--- config.mk ---
export PLATFORM = ihp-sg13g2
export DESIGN_NAME = lsu_dm
export DESIGN_NICKNAME = d
export VERILOG_FILES = /design/src/rtl/lsu_dm.sv
export SDC_FILE = /design/constraint.sdc
export NUM_CORES = 1
export LEC_CHECK = 0
export ABC_AREA = 1
export BUFFER_PORTS_ARGS = -buffer_cell sg13g2_buf_2
export CORE_MARGIN = 22
export CORE_UTILIZATION = 45
export CTS_CLUSTER_DIAMETER = 200
export DETAILED_ROUTE_END_ITERATION = 16
export PLACE_DENSITY = 0.76
export RECOVER_POWER = 50
export SYNTH_ARGS = -nofsm -noshare
export SYNTH_HDL_FRONTEND = slang
export SYNTH_SLANG_ARGS = --single-unit
--- constraint.sdc ---
create_clock -name clk -period 1.1 [get_ports clk]
set_clock_uncertainty 0.05 [all_clocks]
set_input_delay 0.11 -clock clk [delete_from_list [all_inputs] [get_ports clk]]
set_output_delay 0.11 -clock clk [all_outputs]
set_load 0.03 [all_outputs]
--- src/rtl/lsu_dm.sv ---
// ============================================================================
//  Module   : lsu_dm
//  Brief    : Load/store unit between execute and the main_mem data port.
//  Revision : 1.0  initial release
// ============================================================================
`default_nettype none

module lsu_dm (
    input  logic        clk,
    input  logic        i_rst,
    input  logic        i_req_valid,
    output logic        o_req_ready,
    input  logic        i_req_store,
    input  logic [1:0]  i_req_size,
    input  logic        i_req_unsigned,
    input  logic [31:0] i_req_addr,
    input  logic [31:0] i_req_wdata,
    input  logic [4:0]  i_req_rd,
    output logic        o_dm_ren,
    output logic        o_dm_wen,
    output logic [3:0]  o_dm_ben,
    output logic [13:0] o_dm_addr,
    output logic [31:0] o_dm_wdata,
    input  logic [31:0] i_dm_rdata,
    input  logic        i_mem_ready,
    output logic        o_rsp_valid,
    output logic        o_rsp_we,
    output logic [4:0]  o_rsp_rd,
    output logic [31:0] o_rsp_data,
    output logic [1:0]  o_rsp_fault
);

    typedef enum logic [1:0] {
        S_IDLE  = 2'd0,
        S_ISSUE = 2'd1,
        S_WAIT  = 2'd2,
        S_RESP  = 2'd3
    } state_t;

    state_t      state_q;
    logic        store_q;
    logic [1:0]  size_q;
    logic        uns_q;
    logic [1:0]  off_q;
    logic [4:0]  rd_q;
    logic [13:0] dm_addr_q;
    logic [3:0]  dm_ben_q;
    logic [31:0] dm_wdata_q;
    logic        rsp_valid_q;
    logic        rsp_we_q;
    logic [4:0]  rsp_rd_q;
    logic [31:0] rsp_data_q;
    logic [1:0]  rsp_fault_q;

    logic        accept;
    logic [1:0]  fault_d;
    logic [3:0]  ben_d;
    logic [31:0] wdata_d;
    logic [31:0] ld_data_d;
    logic [7:0]  ld_byte;
    logic [15:0] ld_half;

    assign accept = i_req_valid && (state_q == S_IDLE);

    // Fault priority: illegal size, then misalignment, then range.
    always_comb begin
        fault_d = 2'b00;
        if (i_req_size == 2'b11)
            fault_d = 2'b11;
        else if ((i_req_size == 2'b01 && i_req_addr[0]) ||
                 (i_req_size == 2'b10 && i_req_addr[1:0] != 2'b00))
            fault_d = 2'b01;
        else if (i_req_addr[31:16] != 16'h0000)
            fault_d = 2'b10;
    end

    always_comb begin
        ben_d   = 4'b1111;
        wdata_d = i_req_wdata;
        case (i_req_size)
            2'b00: begin
                ben_d   = 4'b0001 << i_req_addr[1:0];
                wdata_d = {4{i_req_wdata[7:0]}};
            end
            2'b01: begin
                ben_d   = i_req_addr[1] ? 4'b1100 : 4'b0011;
                wdata_d = {2{i_req_wdata[15:0]}};
            end
            default: ;
        endcase
    end

    always_comb begin
        ld_byte   = i_dm_rdata[{off_q, 3'b000} +: 8];
        ld_half   = i_dm_rdata[{off_q[1], 4'b0000} +: 16];
        ld_data_d = i_dm_rdata;
        case (size_q)
            2'b00:   ld_data_d = {{24{ld_byte[7] & ~uns_q}}, ld_byte};
            2'b01:   ld_data_d = {{16{ld_half[15] & ~uns_q}}, ld_half};
            default: ;
        endcase
    end

    always_ff @(posedge clk) begin
        if (i_rst) begin
            state_q     <= S_IDLE;
            store_q     <= 1'b0;
            size_q      <= 2'b00;
            uns_q       <= 1'b0;
            off_q       <= 2'b00;
            rd_q        <= 5'd0;
            dm_addr_q   <= 14'd0;
            dm_ben_q    <= 4'd0;
            dm_wdata_q  <= 32'd0;
            rsp_valid_q <= 1'b0;
            rsp_we_q    <= 1'b0;
            rsp_rd_q    <= 5'd0;
            rsp_data_q  <= 32'd0;
            rsp_fault_q <= 2'b00;
        end else begin
            case (state_q)
                S_IDLE: begin
                    if (accept) begin
                        store_q    <= i_req_store;
                        size_q     <= i_req_size;
                        uns_q      <= i_req_unsigned;
                        off_q      <= i_req_addr[1:0];
                        rd_q       <= i_req_rd;
                        dm_addr_q  <= i_req_addr[15:2];
                        dm_ben_q   <= ben_d;
                        dm_wdata_q <= wdata_d;
                        if (fault_d != 2'b00) begin
                            state_q     <= S_RESP;
                            rsp_valid_q <= 1'b1;
                            rsp_we_q    <= 1'b0;
                            rsp_rd_q    <= i_req_rd;
                            rsp_data_q  <= i_req_addr;
                            rsp_fault_q <= fault_d;
                        end else begin
                            state_q <= S_ISSUE;
                        end
                    end
                end
                S_ISSUE: begin
                    if (i_mem_ready) begin
                        if (store_q) begin
                            state_q     <= S_RESP;
                            rsp_valid_q <= 1'b1;
                            rsp_we_q    <= 1'b0;
                            rsp_rd_q    <= rd_q;
                            rsp_data_q  <= 32'd0;
                            rsp_fault_q <= 2'b00;
                        end else begin
                            state_q <= S_WAIT;
                        end
                    end
                end
                S_WAIT: begin
                    state_q     <= S_RESP;
                    rsp_valid_q <= 1'b1;
                    rsp_we_q    <= (rd_q != 5'd0);
                    rsp_rd_q    <= rd_q;
                    rsp_data_q  <= ld_data_d;
                    rsp_fault_q <= 2'b00;
                end
                S_RESP: begin
                    state_q     <= S_IDLE;
                    rsp_valid_q <= 1'b0;
                    rsp_we_q    <= 1'b0;
                    rsp_rd_q    <= 5'd0;
                    rsp_data_q  <= 32'd0;
                    rsp_fault_q <= 2'b00;
                end
                default: state_q <= S_IDLE;
            endcase
        end
    end

    // Strobes stay combinational so a stalled port never sees a request.
    assign o_dm_ren    = (state_q == S_ISSUE) && !store_q && i_mem_ready;
    assign o_dm_wen    = (state_q == S_ISSUE) &&  store_q && i_mem_ready;
    assign o_req_ready = (state_q == S_IDLE);
    assign o_dm_addr   = dm_addr_q;
    assign o_dm_ben    = dm_ben_q;
    assign o_dm_wdata  = dm_wdata_q;
    assign o_rsp_valid = rsp_valid_q;
    assign o_rsp_we    = rsp_we_q;
    assign o_rsp_rd    = rsp_rd_q;
    assign o_rsp_data  = rsp_data_q;
    assign o_rsp_fault = rsp_fault_q;

endmodule

`default_nettype wire

--- ihp-sg13g2_excerpts/config.mk ---
# From ihp-sg13g2/config.mk (excerpt)
# The design's config.mk overrides what is set with ?=.
export DONT_USE_CELLS += \
sg13g2_lgcp_1 \
sg13g2_sighold \
sg13g2_slgcp_1 \
sg13g2_dfrbp_2
export MIN_ROUTING_LAYER    ?= Metal2
export MAX_ROUTING_LAYER    ?= Metal5
--- ihp-sg13g2_excerpts/tech.lef ---
# From ihp-sg13g2/lef/sg13g2_tech.lef (excerpt)
LAYER Metal2
  TYPE ROUTING ;
  DIRECTION VERTICAL ;
  PITCH 0.48 ;
  WIDTH 0.20 ;
END Metal2
LAYER Metal3
  TYPE ROUTING ;
  DIRECTION HORIZONTAL ;
  PITCH 0.42 ;
  WIDTH 0.20 ;
END Metal3
LAYER Metal4
  TYPE ROUTING ;
  DIRECTION VERTICAL ;
  PITCH 0.48 ;
  WIDTH 0.20 ;
END Metal4
LAYER Metal5
  TYPE ROUTING ;
  DIRECTION HORIZONTAL ;
  PITCH 0.42 ;
  WIDTH 0.20 ;
END Metal5
# From ihp-sg13g2/lef/sg13g2_stdcell.lef (excerpt)
SITE CoreSite
  CLASS CORE ;
  SIZE 0.48 BY 3.78 ;
END CoreSite
--- ihp-sg13g2_excerpts/setRC.tcl ---
# From ihp-sg13g2/setRC.tcl (excerpt)
# kohm/um and pF/um, for estimates until the routed wires are extracted.
set_layer_rc -layer Metal2 -resistance 2.53519E-03 -capacitance 1.69121E-04
set_layer_rc -layer Metal3 -resistance 1.54329E-03 -capacitance 1.82832E-04
set_layer_rc -layer Metal4 -resistance 6.31424E-04 -capacitance 1.66454E-04
set_layer_rc -layer Metal5 -resistance 6.84051E-04 -capacitance 8.57431E-05
set_wire_rc -signal -resistance 2.07259E-03 -capacitance 1.73072E-04
set_wire_rc -clock -resistance 2.48603E-03 -capacitance 1.44812E-04
--- ihp-sg13g2_excerpts/cells.lib ---
/* An excerpt, not the whole library; the values are those that the flow read. Cells: for some kinds
   of gate, the type with the most total area after synthesis of run 1. It also covers part of the
   worst setup path after layout of run 1. Delay tables are given for some arcs of that path, cut to
   the rows and columns near its slews and loads. Other cells, attributes and tables are omitted. */
/* ihp-sg13g2/lib/sg13g2_stdcell_typ_1p20V_25C.lib */
library (sg13g2_stdcell_typ_1p20V_25C) {
  delay_model : table_lookup;
  capacitive_load_unit (1,pf);
  leakage_power_unit : "1pW";
  time_unit : "1ns";
  voltage_unit : "1V";
  nom_temperature : 25;
  nom_voltage : 1.2;
  operating_conditions (sg13g2_stdcell_typ_1p20V_25C) {
    process : 1;
    temperature : 25;
    voltage : 1.2;
  }
  lu_table_template (TIMING_DELAY_7x7ds1) {
    variable_1 : input_net_transition;
    variable_2 : total_output_net_capacitance;
  }
  cell (sg13g2_a21oi_1) {
    area : 9.072;
    cell_leakage_power : 114.477;
    pin (Y) {
      direction : "output";
      function : "!((A1*A2)+B1)";
      timing () {
        related_pin : "A2";
        timing_sense : negative_unate;
        timing_type : combinational;
        cell_rise (TIMING_DELAY_7x7ds1) {
          index_1 ("0.0186, 0.0966, 0.174");
          index_2 ("0.001, 0.0234");
          values ( \
            "0.0549455, 0.186451", \
            "0.0831245, 0.219637", \
            "0.100136, 0.247476" \
          );
        }
      }
    }
    pin (A1) {
      direction : "input";
      capacitance : 0.00301392;
    }
    pin (A2) {
      direction : "input";
      capacitance : 0.00304949;
    }
    pin (B1) {
      direction : "input";
      capacitance : 0.00287829;
    }
  }
  cell (sg13g2_buf_4) {
    area : 14.5152;
    pin (X) {
      direction : "output";
      function : "A";
      timing () {
        related_pin : "A";
        timing_sense : positive_unate;
        timing_type : combinational;
        cell_fall (TIMING_DELAY_7x7ds1) {
          index_1 ("0.0186, 0.0966");
          index_2 ("0.001, 0.0936, 0.156");
          values ( \
            "0.0624446, 0.126646, 0.162059", \
            "0.0998451, 0.165055, 0.200625" \
          );
        }
      }
    }
    pin (A) {
      direction : "input";
      capacitance : 0.00370215;
    }
  }
  cell (sg13g2_dfrbpq_1) {
    area : 48.9888;
    cell_leakage_power : 510.516;
    pin (Q) {
      direction : "output";
      function : "IQ";
    }
    pin (CLK) {
      direction : "input";
      capacitance : 0.00276968;
    }
    pin (D) {
      direction : "input";
      capacitance : 0.00141962;
    }
    pin (RESET_B) {
      direction : "input";
      capacitance : 0.00508666;
    }
    ff (IQ,IQN) {
      clear : "RESET_B'";
      clocked_on : "CLK";
      next_state : "D";
    }
  }
  cell (sg13g2_inv_2) {
    area : 7.2576;
    pin (Y) {
      direction : "output";
      function : "!(A)";
      timing () {
        related_pin : "A";
        timing_sense : negative_unate;
        timing_type : combinational;
        cell_fall (TIMING_DELAY_7x7ds1) {
          index_1 ("0.0966, 0.174, 0.3294");
          index_2 ("0.001, 0.0468");
          values ( \
            "0.0342181, 0.117249", \
            "0.0429622, 0.15119", \
            "0.0539328, 0.201876" \
          );
        }
      }
    }
    pin (A) {
      direction : "input";
      capacitance : 0.00567488;
    }
  }
  cell (sg13g2_nand2_1) {
    area : 7.2576;
    cell_leakage_power : 81.2456;
    pin (Y) {
      direction : "output";
      function : "!(A*B)";
    }
    pin (A) {
      direction : "input";
      capacitance : 0.00288593;
    }
    pin (B) {
      direction : "input";
      capacitance : 0.00297812;
    }
  }
  cell (sg13g2_nor2_2) {
    area : 10.8864;
    pin (Y) {
      direction : "output";
      function : "!(A+B)";
      timing () {
        related_pin : "A";
        timing_sense : negative_unate;
        timing_type : combinational;
        cell_rise (TIMING_DELAY_7x7ds1) {
          index_1 ("0.0186, 0.0966, 0.174");
          index_2 ("0.001, 0.0234, 0.039, 0.0648");
          values ( \
            "0.0393946, 0.106203, 0.15156, 0.226241", \
            "0.0627281, 0.136898, 0.183051, 0.258155", \
            "0.0745904, 0.16073, 0.209575, 0.286174" \
          );
        }
      }
    }
    pin (A) {
      direction : "input";
      capacitance : 0.00580332;
    }
    pin (B) {
      direction : "input";
      capacitance : 0.00560432;
    }
  }
  cell (sg13g2_o21ai_1) {
    area : 9.072;
    cell_leakage_power : 126.64;
    pin (Y) {
      direction : "output";
      function : "!((A1+A2)*B1)";
    }
    pin (A1) {
      direction : "input";
      capacitance : 0.00337155;
    }
    pin (A2) {
      direction : "input";
      capacitance : 0.0033406;
    }
    pin (B1) {
      direction : "input";
      capacitance : 0.00320963;
    }
  }
}
Word-level counts from Yosys, hierarchy flattened

Cells that the tools add are included.

Register bits after elaboration: 104
Input port bits: 109
Output and inout bits: 94

Equality and inequality tests: 11
Shifts and indexed selects: 3
Multiplexer cells: 37
Bitwise operators: 3
Reduce and logical (&&, ||, !) cells: 20

Operators with widths:

| cell                                                 | number |
|---|---|
| two-way mux 32 bit                                   | 4 |
| one-hot mux 32 bit (2 select lines)                  | 2 |
| one-hot mux 32 bit (4 select lines)                  | 1 |
| indexed part select 32 x 6 -> 16 bit                 | 1 |
| indexed part select 32 x 6 -> 8 bit                  | 1 |
| two-way mux 2 bit                                    | 10 |
| two-way mux 5 bit                                    | 4 |
| one-hot mux 5 bit (4 select lines)                   | 1 |
| nonzero test 16 bit                                  | 1 |
| two-way mux 1 bit                                    | 9 |
| equality test 2 bit (second input constant)          | 4 |
| one-hot mux 1 bit (4 select lines)                   | 2 |
| one-hot mux 2 bit (4 select lines)                   | 1 |
| one-hot mux 4 bit (2 select lines)                   | 1 |
| logical AND 1 bit                                    | 7 |
| equality test 2 x 1 -> 1 bit (second input constant) | 3 |
| zero test 2 bit                                      | 3 |
| one-hot mux 2 bit (3 select lines)                   | 1 |
| nonzero test 5 bit                                   | 1 |
| two-way mux 4 bit                                    | 1 |
| != test 2 x 1 -> 1 bit (second input constant)       | 2 |
| != test 2 bit (second input constant)                | 2 |
| AND reduction 2 bit                                  | 2 |
| AND reduction 4 bit                                  | 1 |
| 7 further kinds                                      | 9 |

Depth between registers and ports, before layout

Gate-level depths: netlist of run 1.

Depth in word-level cells: 9
Depth in mapped cells: 15
Mapped depth without buffers: 11

Least setup slack after synthesis of run 1

No wires, ideal clock.

Kind: input-to-reg
From: input port i_req_size[1]
To: register rsp_data_q[1], in the netlist o_rsp_data[1]
Setup time: 119 ps
Arrival: 1024 ps
Data required time: 931 ps
Path slack: -93 ps
Stages: 15
Cells stage by stage: buf_8 -> nor2_2 -> inv_4 -> nand2_2 -> nand2_2 -> inv_2 -> nand2_2 -> nand3_1 -> buf_4 -> nand2_2 -> buf_8 -> buf_16 -> nand2_2 -> nand2_2 -> nor2_2

Cells in the longest elaborated chain, start to end: 8
Elaborated cells on any way between the ends: 11

Ends and longest elaborated chain:

| element                                                             | line   | source |
|---|---|---|
| start, declared                                                     | 14     | `input logic [1:0] i_req_size,` |
| equality test 2 x 1 -> 1 bit or equality test 2 bit (tied branches) | 70, 71 |  |
| logical AND 1 bit (on tied branches)                                | 70, 71 |  |
| logical OR 1 bit                                                    | 70     | `else if ((i_req_size == 2'b01 && i_req_addr[0]) \|\|` |
| two-way mux 2 bit                                                   | 70     |  |
| two-way mux 2 bit *                                                 | 68     | `if (i_req_size == 2'b11)` |
| nonzero test 2 bit *                                                | 132    | `if (fault_d != 2'b00) begin` |
| != test 2 x 1 -> 1 bit (no source line) *                           | -      |  |
| AND reduction 4 bit (no source line) *                              | -      |  |
| end signal, assigned                                                | 137    | `rsp_data_q <= i_req_addr;` |
| end signal, assigned                                                | 163    | `rsp_data_q <= ld_data_d;` |
| end, declared                                                       | 52     | `logic [31:0] rsp_data_q;` |

Mark *: on every way between the ends. The rest lies on a longest branch, timed or not.
A chain may end at the register's enable or synchronous reset.

Worst setup path in the final report of run 1

From: register state_q[0]
To: register dm_wdata_q[17], in the netlist o_dm_wdata[17]

Cells in the longest elaborated chain, start to end: 3

Ends and longest elaborated chain:

| element                                | line    | source |
|---|---|---|
| start, declared                        | 40      | `state_t state_q;` |
| start signal, assigned                 | 106     | `state_q <= S_IDLE;` |
| start signal, assigned                 | 133     | `state_q <= S_RESP;` |
| start signal, assigned                 | 140     | `state_q <= S_ISSUE;` |
| zero test 2 bit *                      | 63, 121 |  |
| logical AND 1 bit                      | 63      | `assign accept = i_req_valid && (state_q == S_IDLE);` |
| AND reduction 2 bit (no source line) * | -       |  |
| end signal, assigned                   | 131     | `dm_wdata_q <= wdata_d;` |
| end, declared                          | 48      | `logic [31:0] dm_wdata_q;` |

Marked as above.

Use of the excerpt's cells after synthesis of run 1

Instances and area:

| library cell                  | number | total area (um^2) |
|---|---|---|
| dfrbpq_1                      | 104    | 5094.8 |
| nand2_1                       | 160    | 1161.2 |
| a21oi_1                       | 79     | 716.7 |
| o21ai_1                       | 66     | 598.8 |
| nor2_2                        | 43     | 468.1 |
| buf_4                         | 6      | 87.1 |
| inv_2                         | 3      | 21.8 |
| types not in the excerpt (19) | 369    | 3339.0 |
| total                         | 830    | 11487.5 |

Cell delays on the worst setup path of the routed design of run 1

Loads are pin plus wire capacitance. Wire resistance can move a delay away from a plain table lookup.

Kind: reg-to-reg
Launch clock arrival: 0.2995 ns

Arc by arc:

| library cell | pins     | transitions  | input wire delay (ns) | slew at the input (ns) | load capacitance (pF) | arc delay (ns) |
|---|---|---|---|---|---|---|
| dfrbpq_2     | CLK to Q | rise to fall | 0.0000                | 0.0319                 | 0.0204                | 0.1994 |
| nor2_2       | B to Y   | fall to rise | 0.0002                | 0.0438                 | 0.0202                | 0.0996 |
| inv_2        | A to Y   | rise to fall | 0.0004                | 0.1006                 | 0.0103                | 0.0517 |
| buf_4        | A to X   | fall to fall | 0.0001                | 0.0345                 | 0.0091                | 0.0757 |
| nor2_2       | A to Y   | fall to rise | 0.0001                | 0.0226                 | 0.0158                | 0.0850 |
| inv_4        | A to Y   | rise to fall | 0.0002                | 0.0813                 | 0.0319                | 0.0553 |
| buf_8        | A to X   | fall to fall | 0.0004                | 0.0404                 | 0.0234                | 0.0812 |
| nor2_2       | A to Y   | fall to rise | 0.0005                | 0.0246                 | 0.0250                | 0.1130 |
| buf_2        | A to X   | rise to rise | 0.0003                | 0.1225                 | 0.0210                | 0.1327 |
| a22oi_1      | B1 to Y  | rise to fall | 0.0004                | 0.0554                 | 0.0045                | 0.0667 |
| a21oi_1      | A2 to Y  | fall to rise | 0.0000                | 0.0613                 | 0.0118                | 0.1352 |

Arrival: 1.3979 ns
Data required time: 1.2043 ns
Path slack: -0.1936 ns

==> key figures, run 1 <==
Routing
  – Routed WL: roughly 36,000 µm
  – Vias: 7,290
  – # DRC: 0
  – DR WL/cell: approximately 27 µm
  – DR iter-0 viols: 526
  – Metal4 wire length: between 2000 and 3000 µm
  – WL Metal3: around 15,000 µm
  – Drt pass-1 iters: 5
  – Wire length on Metal2: 17,900 µm
  – Final ANT Viol Nets: 0
  – Vias per cell: ~5.5

Setup path
  – Family with the most delay on the worst path: buffers and inverters
  – Crit path largest cell delay: around 0.20 ns
  – WS Path Type: reg2reg
  – Crit path max fanout: 4
  – Slowest-stage cell, CP: dfrbpq_2
  – Crit start category: flop
  – Critical Path End Type: flop
  – CP cell instances: nor2_2 > inv_2 > buf_4 > nor2_2 > inv_4 > buf_8 > nor2_2 > buf_2 > a22oi_1 > a21oi_1
  – Worst path bufs/invs: 5
  – Most used cell, CP: nor2_2
  – Required @ worst endpoint: approximately 1.2 ns
  – Critical Path AT: between 1 and 1.5 ns

Outcome
  – Run status: finished with violations
  – Failing checks: max-fanout violations, negative setup slack

Power and ir drop
  – Power per cell area: 773 nW/µm²
  – Overall Power: 13.8 mW
  – Max VDD drop: approximately 13,000 µV
  – Lkg Pwr: between 600 and 700 nW

Synth
  – Sequential share of the synthesized area: 0.444
  – Post-synthesis mux area share: 0
  – Xor-xnor portion of the synthesized cell area: 0
  – Synth Warn #: 1
  – Largest family of logic cells by synthesized area: simple AND/OR/NAND/NOR gates
  – Mapped Cells: a little over 800
  – Library cells used by synthesis: 26
  – Simple-gate share of the synthesized area: 0.305
  – Post-synthesis cell area: 11,500 µm²
  – Seq cells post-synth: about 100
  – Compound-Gate Fraction of Synth Area: 0.150
  – Mapped Avg Cell Area: around 14 µm²

Min path
  – Hold/Removal Path Class: in2reg

STA
  – Unrepaired setup endpoints after global routing: true
  – Fin Setup TNS: -8.86 ns
  – Slew @ Worst Pin: slightly below 0.2 ns
  – Tcrit/Tclk final: 1.18
  – Final Hold Viols: 0
  – Final setup vio count: between 90 and 100
  – Post-route setup slack: -0.194 ns
  – Min cycle time layout: between 1 and 1.5 ns
  – Rel. slew slack: 0.921
  – Max-slew violations: 0
  – Max-fanout violation count: 1
  – Achievable Freq: about 0.77 GHz
  – Worst hold slack: roughly 0.011 ns

GRT
  – Total grt overflow: 0
  – First-pass GRT wire length: roughly 49,000 µm
  – Antenna violations before repair: 0
  – Vias in the first global route: around 7,100
  – Largest net degree at the start of global routing: 17
  – GRT Total Usage: 0.106

Die
  – Die Footprint: a little over 40,000 µm²
  – Die X: 204 µm
  – Well Taps: 0
  – FP Rows: between 40 and 50
  – Initial Util: 0.454
  – Core box area: ~25,000 µm²
  – Die H: approximately 200 µm
  – I/O Pins: a little over 200

Placed design
  – Placer congestion estimate: approximately 0.6
  – Number of buffers added on ports: slightly above 200
  – Detailed Place HPWL: 25,700 µm

Clock network
  – Maximum clock path buffer count: 2
  – Clk slew on worst S/H paths: ~0.03 ns
  – Skew-Pair Late Insertion Delay: 0.30 ns
  – Clock Tree Root: buf_8
  – Num CTS Buffers: 17
  – Clk sink count: 104
  – # H-tree levels: 4
  – TritonCTS clock tree: done

Finish
  – Syn-to-layout area delta: 55.1%
  – Layout cell share with drive strength beyond 1: 0.383
  – Util after Layout: 0.704
  – Fillers: between 1,000 and 1,500
  – ANT cells: 0
  – # nets final: between 1,000 and 1,500

Run
  – Maxcap violations: 0
-- kinds of logic (layout without fill, tap and decap cells) --
family	after synthesis	after routing
simple gates	399	399
buf+inv	144	546
other cells	1	104
compound gates	182	182
flops	104	104
-- Yosys cell counts (all sizes together) --
master,count,area [µm²]
nor3,6,61.7
nor2,82,751
nand3,46,417
nand4,1,10.9
a22oi,34,369
nand2,230,1920
buf,53,659
and2,1,9.07
nand2b,3,27.2
dfrbpq,104,5090
inv,91,506
tiehi,1,7.26
a21oi,79,717
a21o,3,38.1
nor2b,30,298
o21ai,66,599
-- repair_timing --
action | CTS | global route
cloned | 0 | 0
hold endpoints to repair | 45 | 6
setup endpoints to repair | 106 | 105
pin swaps | 38 | 22
setup buffers | 9 | 21
hold buffers | 45 | 3
resized for setup | 109 | 86
-- power by group --
| part | switching (mW) | internal (mW) |
|---|---|---|
| Combinational | 2.40 | 1.94 |
| Sequential | 0.200 | 5.84 |
| Clock | 1.18 | 2.20 |
| Total | 3.78 | 9.98 |
-- sequential cells by signal (all words and copies together), names as in the netlist --
name         count
o_rsp_rd         5
o_dm_ben         4
rd_q             5
o_rsp_data      32
o_rsp_we         1
off_q            2
store_q          1
state_q          2
o_dm_addr       14
uns_q            1
o_rsp_fault      2
o_rsp_valid      1
size_q           2
o_dm_wdata      32
-- layer usage --
metal   share of wire  GRT usage  vias up
Metal1              -          -     3646
Metal2           0.50      0.259     3265
Metal3           0.43      0.169      375
Metal4          0.072    0.00672        4
Metal5         0.0016          0        -
-- final cells by class --
class	instances	area, µm²	share of cell area
Sequential cell	104	5100	0.286
Clock buffer	17	749	0.0421
Clock inverter	8	43.5	0.00244
Timing Repair Buffer	430	5020	0.282
Multi-Input combinational cell	581	5610	0.315
Inverter	91	532	0.0298
Tie cell	104	755	0.0424
-- stage by stage --
step                      instance area [µm²]  std cells  setup slack, ns
after floorplan                         12300        933          -0.0895
after global placement                  14900       1236           -0.162
after detailed placement                14900       1236           -0.220
after CTS                               17000       1314          -0.0560
after global routing                    17800       1335           -0.227
final                                   17800       1335           -0.194
-- final timing paths --
| path | slack, ns | to | cells past startpoint | startpoint |
|---|---|---|---|---|
| setup / recovery | -0.19 | o_dm_wdata[17] | 10 | state_q[0] |
| hold / removal | 0.01 | o_dm_addr[1] | 3 | i_req_addr[3] |
| setup reg to reg | -0.19 | o_dm_wdata[17] | 10 | state_q[0] |
| hold reg to reg | 0.24 | o_dm_addr[3] | 2 | o_dm_addr[3] |
-- cells in the final DEF (no fill, tap or decap), types with 3 or more instances in the layout --
master         instances
inv_4                  3
a21oi_2               24
buf_2                209
inv_1                 91
nand2b_1               3
nor3_1                 3
nand3_1               46
a21o_1                 3
dfrbpq_2               4
nor2b_1                7
a21oi_1               55
tiehi                104
dlygate4sd3_1         48
o21ai_1               66
buf_1                114
nand2_1              115
buf_4                  8
inv_2                  4
nor2b_2               23
nor3_2                 3
buf_8                 43
buf_16                25
a22oi_1               34
nand2_2              115
nor2_1                33
nor2_2                49
dfrbpq_1             100
-- worst reg2reg max path: stages (launching register included) --
cell and delay, ns:
dfrbpq_2 0.20, nor2_2 0.10, inv_2 0.05, buf_4 0.08, nor2_2 0.09, inv_4 0.06
buf_8 0.08, nor2_2 0.11, buf_2 0.13, a22oi_1 0.07, a21oi_1 0.14
(Power assumes the default switching activity.)
==> run 2, diff against run 1 <==
- CORE_UTILIZATION: 45 -> 25
- PLACE_DENSITY: 0.76 -> 0.47
==> key figures, run 2 (synthesized netlist as in run 1, its figures left out) <==
Outcome
  – Run status: finished with violations
  – Failing checks: max-fanout violations, negative setup slack

STA
  – Final Hold Viols: 0
  – Achievable Freq: roughly 0.80 GHz
  – Unrepaired setup endpoints after global routing: true
  – Slew @ Worst Pin: approximately 0.25 ns
  – Post-route setup slack: -0.147 ns
  – Max-slew violations: 0
  – Tcrit/Tclk final: 1.13
  – Min cycle time layout: around 1.2 ns
  – Worst hold slack: roughly 0.015 ns
  – Final setup vio count: between 90 and 100
  – Max-fanout violation count: 1
  – Rel. slew slack: 0.900

Setup path
  – Critical Path AT: between 1 and 1.5 ns
  – Crit path max fanout: 8
  – Critical path depth in cells: 9
  – Most used cell, CP: buf_1
  – Required @ worst endpoint: around 1.2 ns
  – WS Path Type: reg2reg
  – Worst path bufs/invs: 3
  – Crit start category: flop
  – Slowest-stage cell, CP: dfrbpq_2
  – CP cell instances: buf_1 > buf_8 > buf_1 > o21ai_1 > nand2_1 > nand3_1 > a22oi_1 > nor2b_2 > nor2_2
  – Critical Path End Type: flop
  – Reg2Reg Depth: 9
  – Crit path largest cell delay: ~0.22 ns
  – Family with the most delay on the worst path: buffers and inverters

Die
  – I/O Pins: between 200 and 250
  – Well Taps: 0
  – Die X: 258 µm
  – FP Rows: 56
  – Die Footprint: ~67,000 µm²
  – Die H: 258 µm
  – Core box area: 45,300 µm²
  – Initial Util: 0.254

Routing
  – Final ANT Viol Nets: 0
  – WL Metal3: between 15,000 and 20,000 µm
  – Vias: a little under 7,000
  – Routed WL: about 36,000 µm
  – Vias per cell: about 5.0
  – # DRC: 0
  – DR WL/cell: between 20 and 30 µm
  – Wire length on Metal2: around 18,000 µm
  – DR iter-0 viols: between 200 and 250
  – Metal4 wire length: roughly 270 µm
  – Drt pass-1 iters: 4

Finish
  – Layout cell share with drive strength beyond 1: 0.364
  – Commonest non-fill, non-tap cell in the layout: buf_2
  – # nets final: 1,459
  – Most frequent cells in the layout: 181 x buf_2, 150 x buf_1, 120 x nand2_1
  – Finished Layout Cells: 1,356
  – Fillers: 2,941
  – Syn-to-layout area delta: 60.5%
  – ANT cells: 0

Power and ir drop
  – Sw Share: 0.271
  – Sequential Power Share: 0.428
  – Pint: between 10 and 15 mW
  – Lkg Pwr: approximately 1800 nW
  – Psw: between 3 and 4 mW
  – Power per cell area: approximately 760 nW/µm²
  – Max VDD drop: 32,900 µV
  – Clk pwr share: 0.245
  – Combinational share of power: 0.327
  – Overall Power: around 14 mW

GRT
  – First-pass GRT wire length: 51,100 µm
  – GRT Total Usage: 0.0694
  – Antenna violations before repair: 0
  – Total grt overflow: 0
  – Vias in the first global route: around 7,300
  – Largest net degree at the start of global routing: 17

Clock network
  – Maximum clock path buffer count: 2
  – Clk sink count: approximately 100
  – # H-tree levels: 4
  – TritonCTS clock tree: done
  – Clk slew on worst S/H paths: ~0.030 ns
  – Num CTS Buffers: 17
  – Skew-Pair Late Insertion Delay: between 0.3 and 0.4 ns
  – Clock Tree Root: buf_8

Run
  – Maxcap violations: 0

Placed design
  – Number of buffers added on ports: 202
  – Detailed Place HPWL: a little under 30,000 µm
  – DP Cell Count: around 1,200
  – Placer congestion estimate: between 0.5 and 0.6

Min path
  – Hold path depth: 3
  – Hold/Removal Path Class: in2reg
[run 2: cell types whose count changed in the layout (fill, tap and decap cells not counted), sizes merged]
cell         before  now
buf             399  416
dlygate4sd3      48   52
[run 2: timing repair]
action                                 in CTS  in global routing
cloned                                      0                  0
setup endpoints to repair                 105                 98
endpoints found under the hold margin      49                  5
setup buffers                              13                 30
hold buffers                               49                  3
pin swaps                                  17                 47
resized for setup                          80                133
[run 2: final timing paths]
kind,start,to,slack [ns]
max,off_q[1],o_rsp_data[1],-0.15
min,i_req_addr[4],o_dm_addr[2],0.01
max reg2reg,off_q[1],o_rsp_data[1],-0.15
min reg2reg,o_dm_addr[7],o_dm_addr[7],0.23
[run 2: tightest hold or removal path, delay by kind of cell]
kind / cells / cell delay [ns]
compound gates: 2 / 0.12
buf+inv: 1 / 0.07
[run 2: layer usage]
layer,global-route usage,part of all wire
Metal2,0.155,0.50
Metal3,0.125,0.49
Metal4,0,0.0074
Metal5,0,0
[run 2: power groups by stage]
stage | logic, mW | registers (mW) | clock network (mW)
final | 4.61 | 6.03 | 3.44
after global routing | 5.01 | 6.07 | 3.69
after CTS | 4.13 | 6.03 | 3.54
after detailed placement | 3.66 | 6.07 | 0
after global placement | 3.66 | 6.07 | 0
after floorplan | 1.83 | 6.48 | 0
[run 2: layout make-up]
cell class	instances	area [µm²]	area share
multi-input combinational	581	5620	0.305
clock buffer	17	749	0.0406
sequential	104	5100	0.277
timing repair buffer	451	5630	0.305
clock inverter	8	43.5	0.00236
inverter	91	530	0.0287
tie	104	755	0.0409
[run 2: metrics by stage]
step | instance area, µm² | worst slack [ns] | utilization | TNS (ns)
floorplan | 12300 | -0.0895 | - | -3.17
global placement | 15100 | -0.224 | 0.334 | -12.50
detailed placement | 15100 | -0.220 | 0.334 | -14.53
CTS | 17300 | -0.125 | 0.381 | -3.51
global route | 18400 | -0.231 | 0.407 | -14.85
finish | 18400 | -0.147 | 0.407 | -6.04
==> run 3, diff against run 2 <==
--- a/constraint.sdc
+++ b/constraint.sdc
@@ -3,3 +3,3 @@
 set_input_delay 0.11 -clock clk [delete_from_list [all_inputs] [get_ports clk]]
 set_output_delay 0.11 -clock clk [all_outputs]
-set_load 0.03 [all_outputs]
+set_load 0.01 [all_outputs]
==> key figures, run 3 (synthesized netlist as in run 1, its figures left out) <==
Finish
  – Seq. cell area: approximately 5000 µm²
  – Commonest non-fill, non-tap cell in the layout: buf_2
  – # nets final: roughly 1,500
  – Util after Layout: 0.401
  – ANT cells: 0
  – Finished Layout Cells: around 1,400
  – Most frequent cells in the layout: 182 x buf_2, 149 x buf_1, 121 x nand2_1
  – Syn-to-layout area delta: 58.1%
  – Layout cell share with drive strength beyond 1: 0.365
  – Fillers: slightly below 3,000
  – Area of the multi-input gates: 5640 µm²

Setup path
  – Most used cell, CP: nand2_2
  – WS Path Type: reg2reg
  – Reg2Reg Depth: 12
  – Worst path bufs/invs: 3
  – Reg-to-reg endpoint: o_rsp_data[26]
  – Slowest-stage cell, CP: dfrbpq_2
  – R2R Path Start: off_q[1]
  – CP cell instances: buf_2 > nand2_2 > o21ai_1 > nand2_1 > nand2_2 > nand2_2 > buf_8 > buf_1 > nand3_1 > nand2_1 > nor2b_2 > nor2_2
  – Critical Path AT: approximately 1.4 ns
  – Family with the most delay on the worst path: simple AND/OR/NAND/NOR gates
  – Critical Path End Type: flop
  – Crit path largest cell delay: roughly 0.22 ns
  – Crit start category: flop
  – Reg2reg setup slack: -0.13 ns
  – Required @ worst endpoint: roughly 1.2 ns
  – Crit path max fanout: 8

Clock network
  – Clock Tree Root: buf_8
  – Clk sink count: around 100
  – Num CTS Buffers: 17
  – TritonCTS clock tree: done
  – Clk slew on worst S/H paths: approximately 0.030 ns
  – Skew-Pair Late Insertion Delay: 0.31 ns
  – Maximum clock path buffer count: 2
  – # H-tree levels: 4

Die
  – Die Footprint: between 60,000 and 70,000 µm²
  – Initial Util: 0.254
  – FP Rows: 56
  – Die X: about 260 µm
  – I/O Pins: 203
  – Well Taps: 0
  – Die H: approximately 260 µm
  – Core box area: approximately 45,000 µm²

STA
  – Max-slew violations: 0
  – Final setup vio count: roughly 70
  – Post-route setup slack: -0.135 ns
  – Slew @ Worst Pin: 0.247 ns
  – Achievable Freq: 0.810 GHz
  – Final Hold Viols: 0
  – Unrepaired setup endpoints after global routing: true
  – Rel. slew slack: 0.902
  – Worst hold slack: ~0.0057 ns
  – Min cycle time layout: 1.23 ns
  – Fin Setup TNS: -4.38 ns
  – Max-fanout violation count: 1
  – Tcrit/Tclk final: 1.12

Routing
  – DR iter-0 viols: roughly 230
  – WL Metal3: between 15,000 and 20,000 µm
  – Routed WL: approximately 36,000 µm
  – Final ANT Viol Nets: 0
  – Wire length on Metal2: between 15,000 and 20,000 µm
  – # DRC: 0
  – Drt pass-1 iters: 4
  – Vias per cell: 4.98
  – Vias: ~6,700
  – DR WL/cell: approximately 26 µm
  – Metal4 wire length: ~270 µm

Placed design
  – Placer congestion estimate: 0.567
  – Number of buffers added on ports: approximately 200
  – DP Cell Count: about 1,200
  – Detailed Place HPWL: ~29,000 µm

GRT
  – First-pass GRT wire length: 51,500 µm
  – Largest net degree at the start of global routing: 17
  – Antenna violations before repair: 0
  – Vias in the first global route: 7,319
  – Total grt overflow: 0
  – GRT Total Usage: 0.0698

Min path
  – Hold path depth: 3
  – Hold/Removal Path Class: in2reg
  – Hold path endpoint: o_dm_addr[5]
  – Hold Startpoint: i_req_addr[7]

Outcome
  – Run status: finished with violations
  – Failing checks: max-fanout violations, negative setup slack

Power and ir drop
  – Overall Power: between 10 and 15 mW
  – Max VDD drop: roughly 21,000 µV
  – Power per cell area: around 750 nW/µm²
  – Lkg Pwr: around 1800 nW

Run
  – Maxcap violations: 0
==> run 3: report_power, final <==
part           switching [mW]  internal (mW)  total (mW)
registers               0.187           5.84        6.03
clock network            1.24           2.20        3.44
logic                    2.02           2.13        4.15
total                    3.44           10.2        13.6
==> run 3: final cells by class <==
type	instances	share of cell area
clock inverters	8	0.00240
repair buffers	445	0.294
clock buffers	17	0.0412
inverters	91	0.0292
multi-input cells	581	0.311
tie cells	104	0.0415
flip-flops and latches	104	0.281
==> run 3: per-stage QoR <==
| stage | instance area [µm²] | setup WS (ns) |
|---|---|---|
| 5_1_grt | 18200 | -0.201 |
| 3_3_place_gp | 15100 | -0.224 |
| 2_1_floorplan | 12300 | -0.0887 |
| 6_report | 18200 | -0.135 |
| 3_5_place_dp | 15100 | -0.220 |
| 4_1_cts | 17600 | -0.125 |
==> run 3: metal layers <==
metal	vias to the layer above	GRT usage	share of wire
Metal4	0	0	0.0075
Metal3	63	0.126	0.49
Metal2	2990	0.156	0.50
Metal1	3675	-	-
Metal5	-	0	0
==> run 3: tightest hold or removal path: stages <==
cell     delay (ns)
buf_2          0.08
o21ai_1        0.09
a21oi_1        0.04
==> run 3: timing repair <==
action                                  CTS  global route
hold buffers                             49             2
gates resized for setup                 114            79
setup buffers                            21            13
endpoints found under the setup margin  105            99
pin swaps                                33            33
endpoints found under the hold margin    49             3
==> run 3: worst max-delay path by stage <==
stage / slack (ns) / startpoint / cells past startpoint / to
after floorplan: -0.09 / i_req_size[1] / 15 / o_rsp_data[1]
after global placement: -0.22 / off_q[1] / 12 / o_rsp_data[14]
after detailed placement: -0.22 / off_q[1] / 12 / o_rsp_data[14]
after CTS: -0.13 / off_q[1] / 12 / o_rsp_data[19]
after global routing: -0.20 / off_q[1] / 12 / o_rsp_data[27]
final: -0.13 / off_q[1] / 12 / o_rsp_data[26]
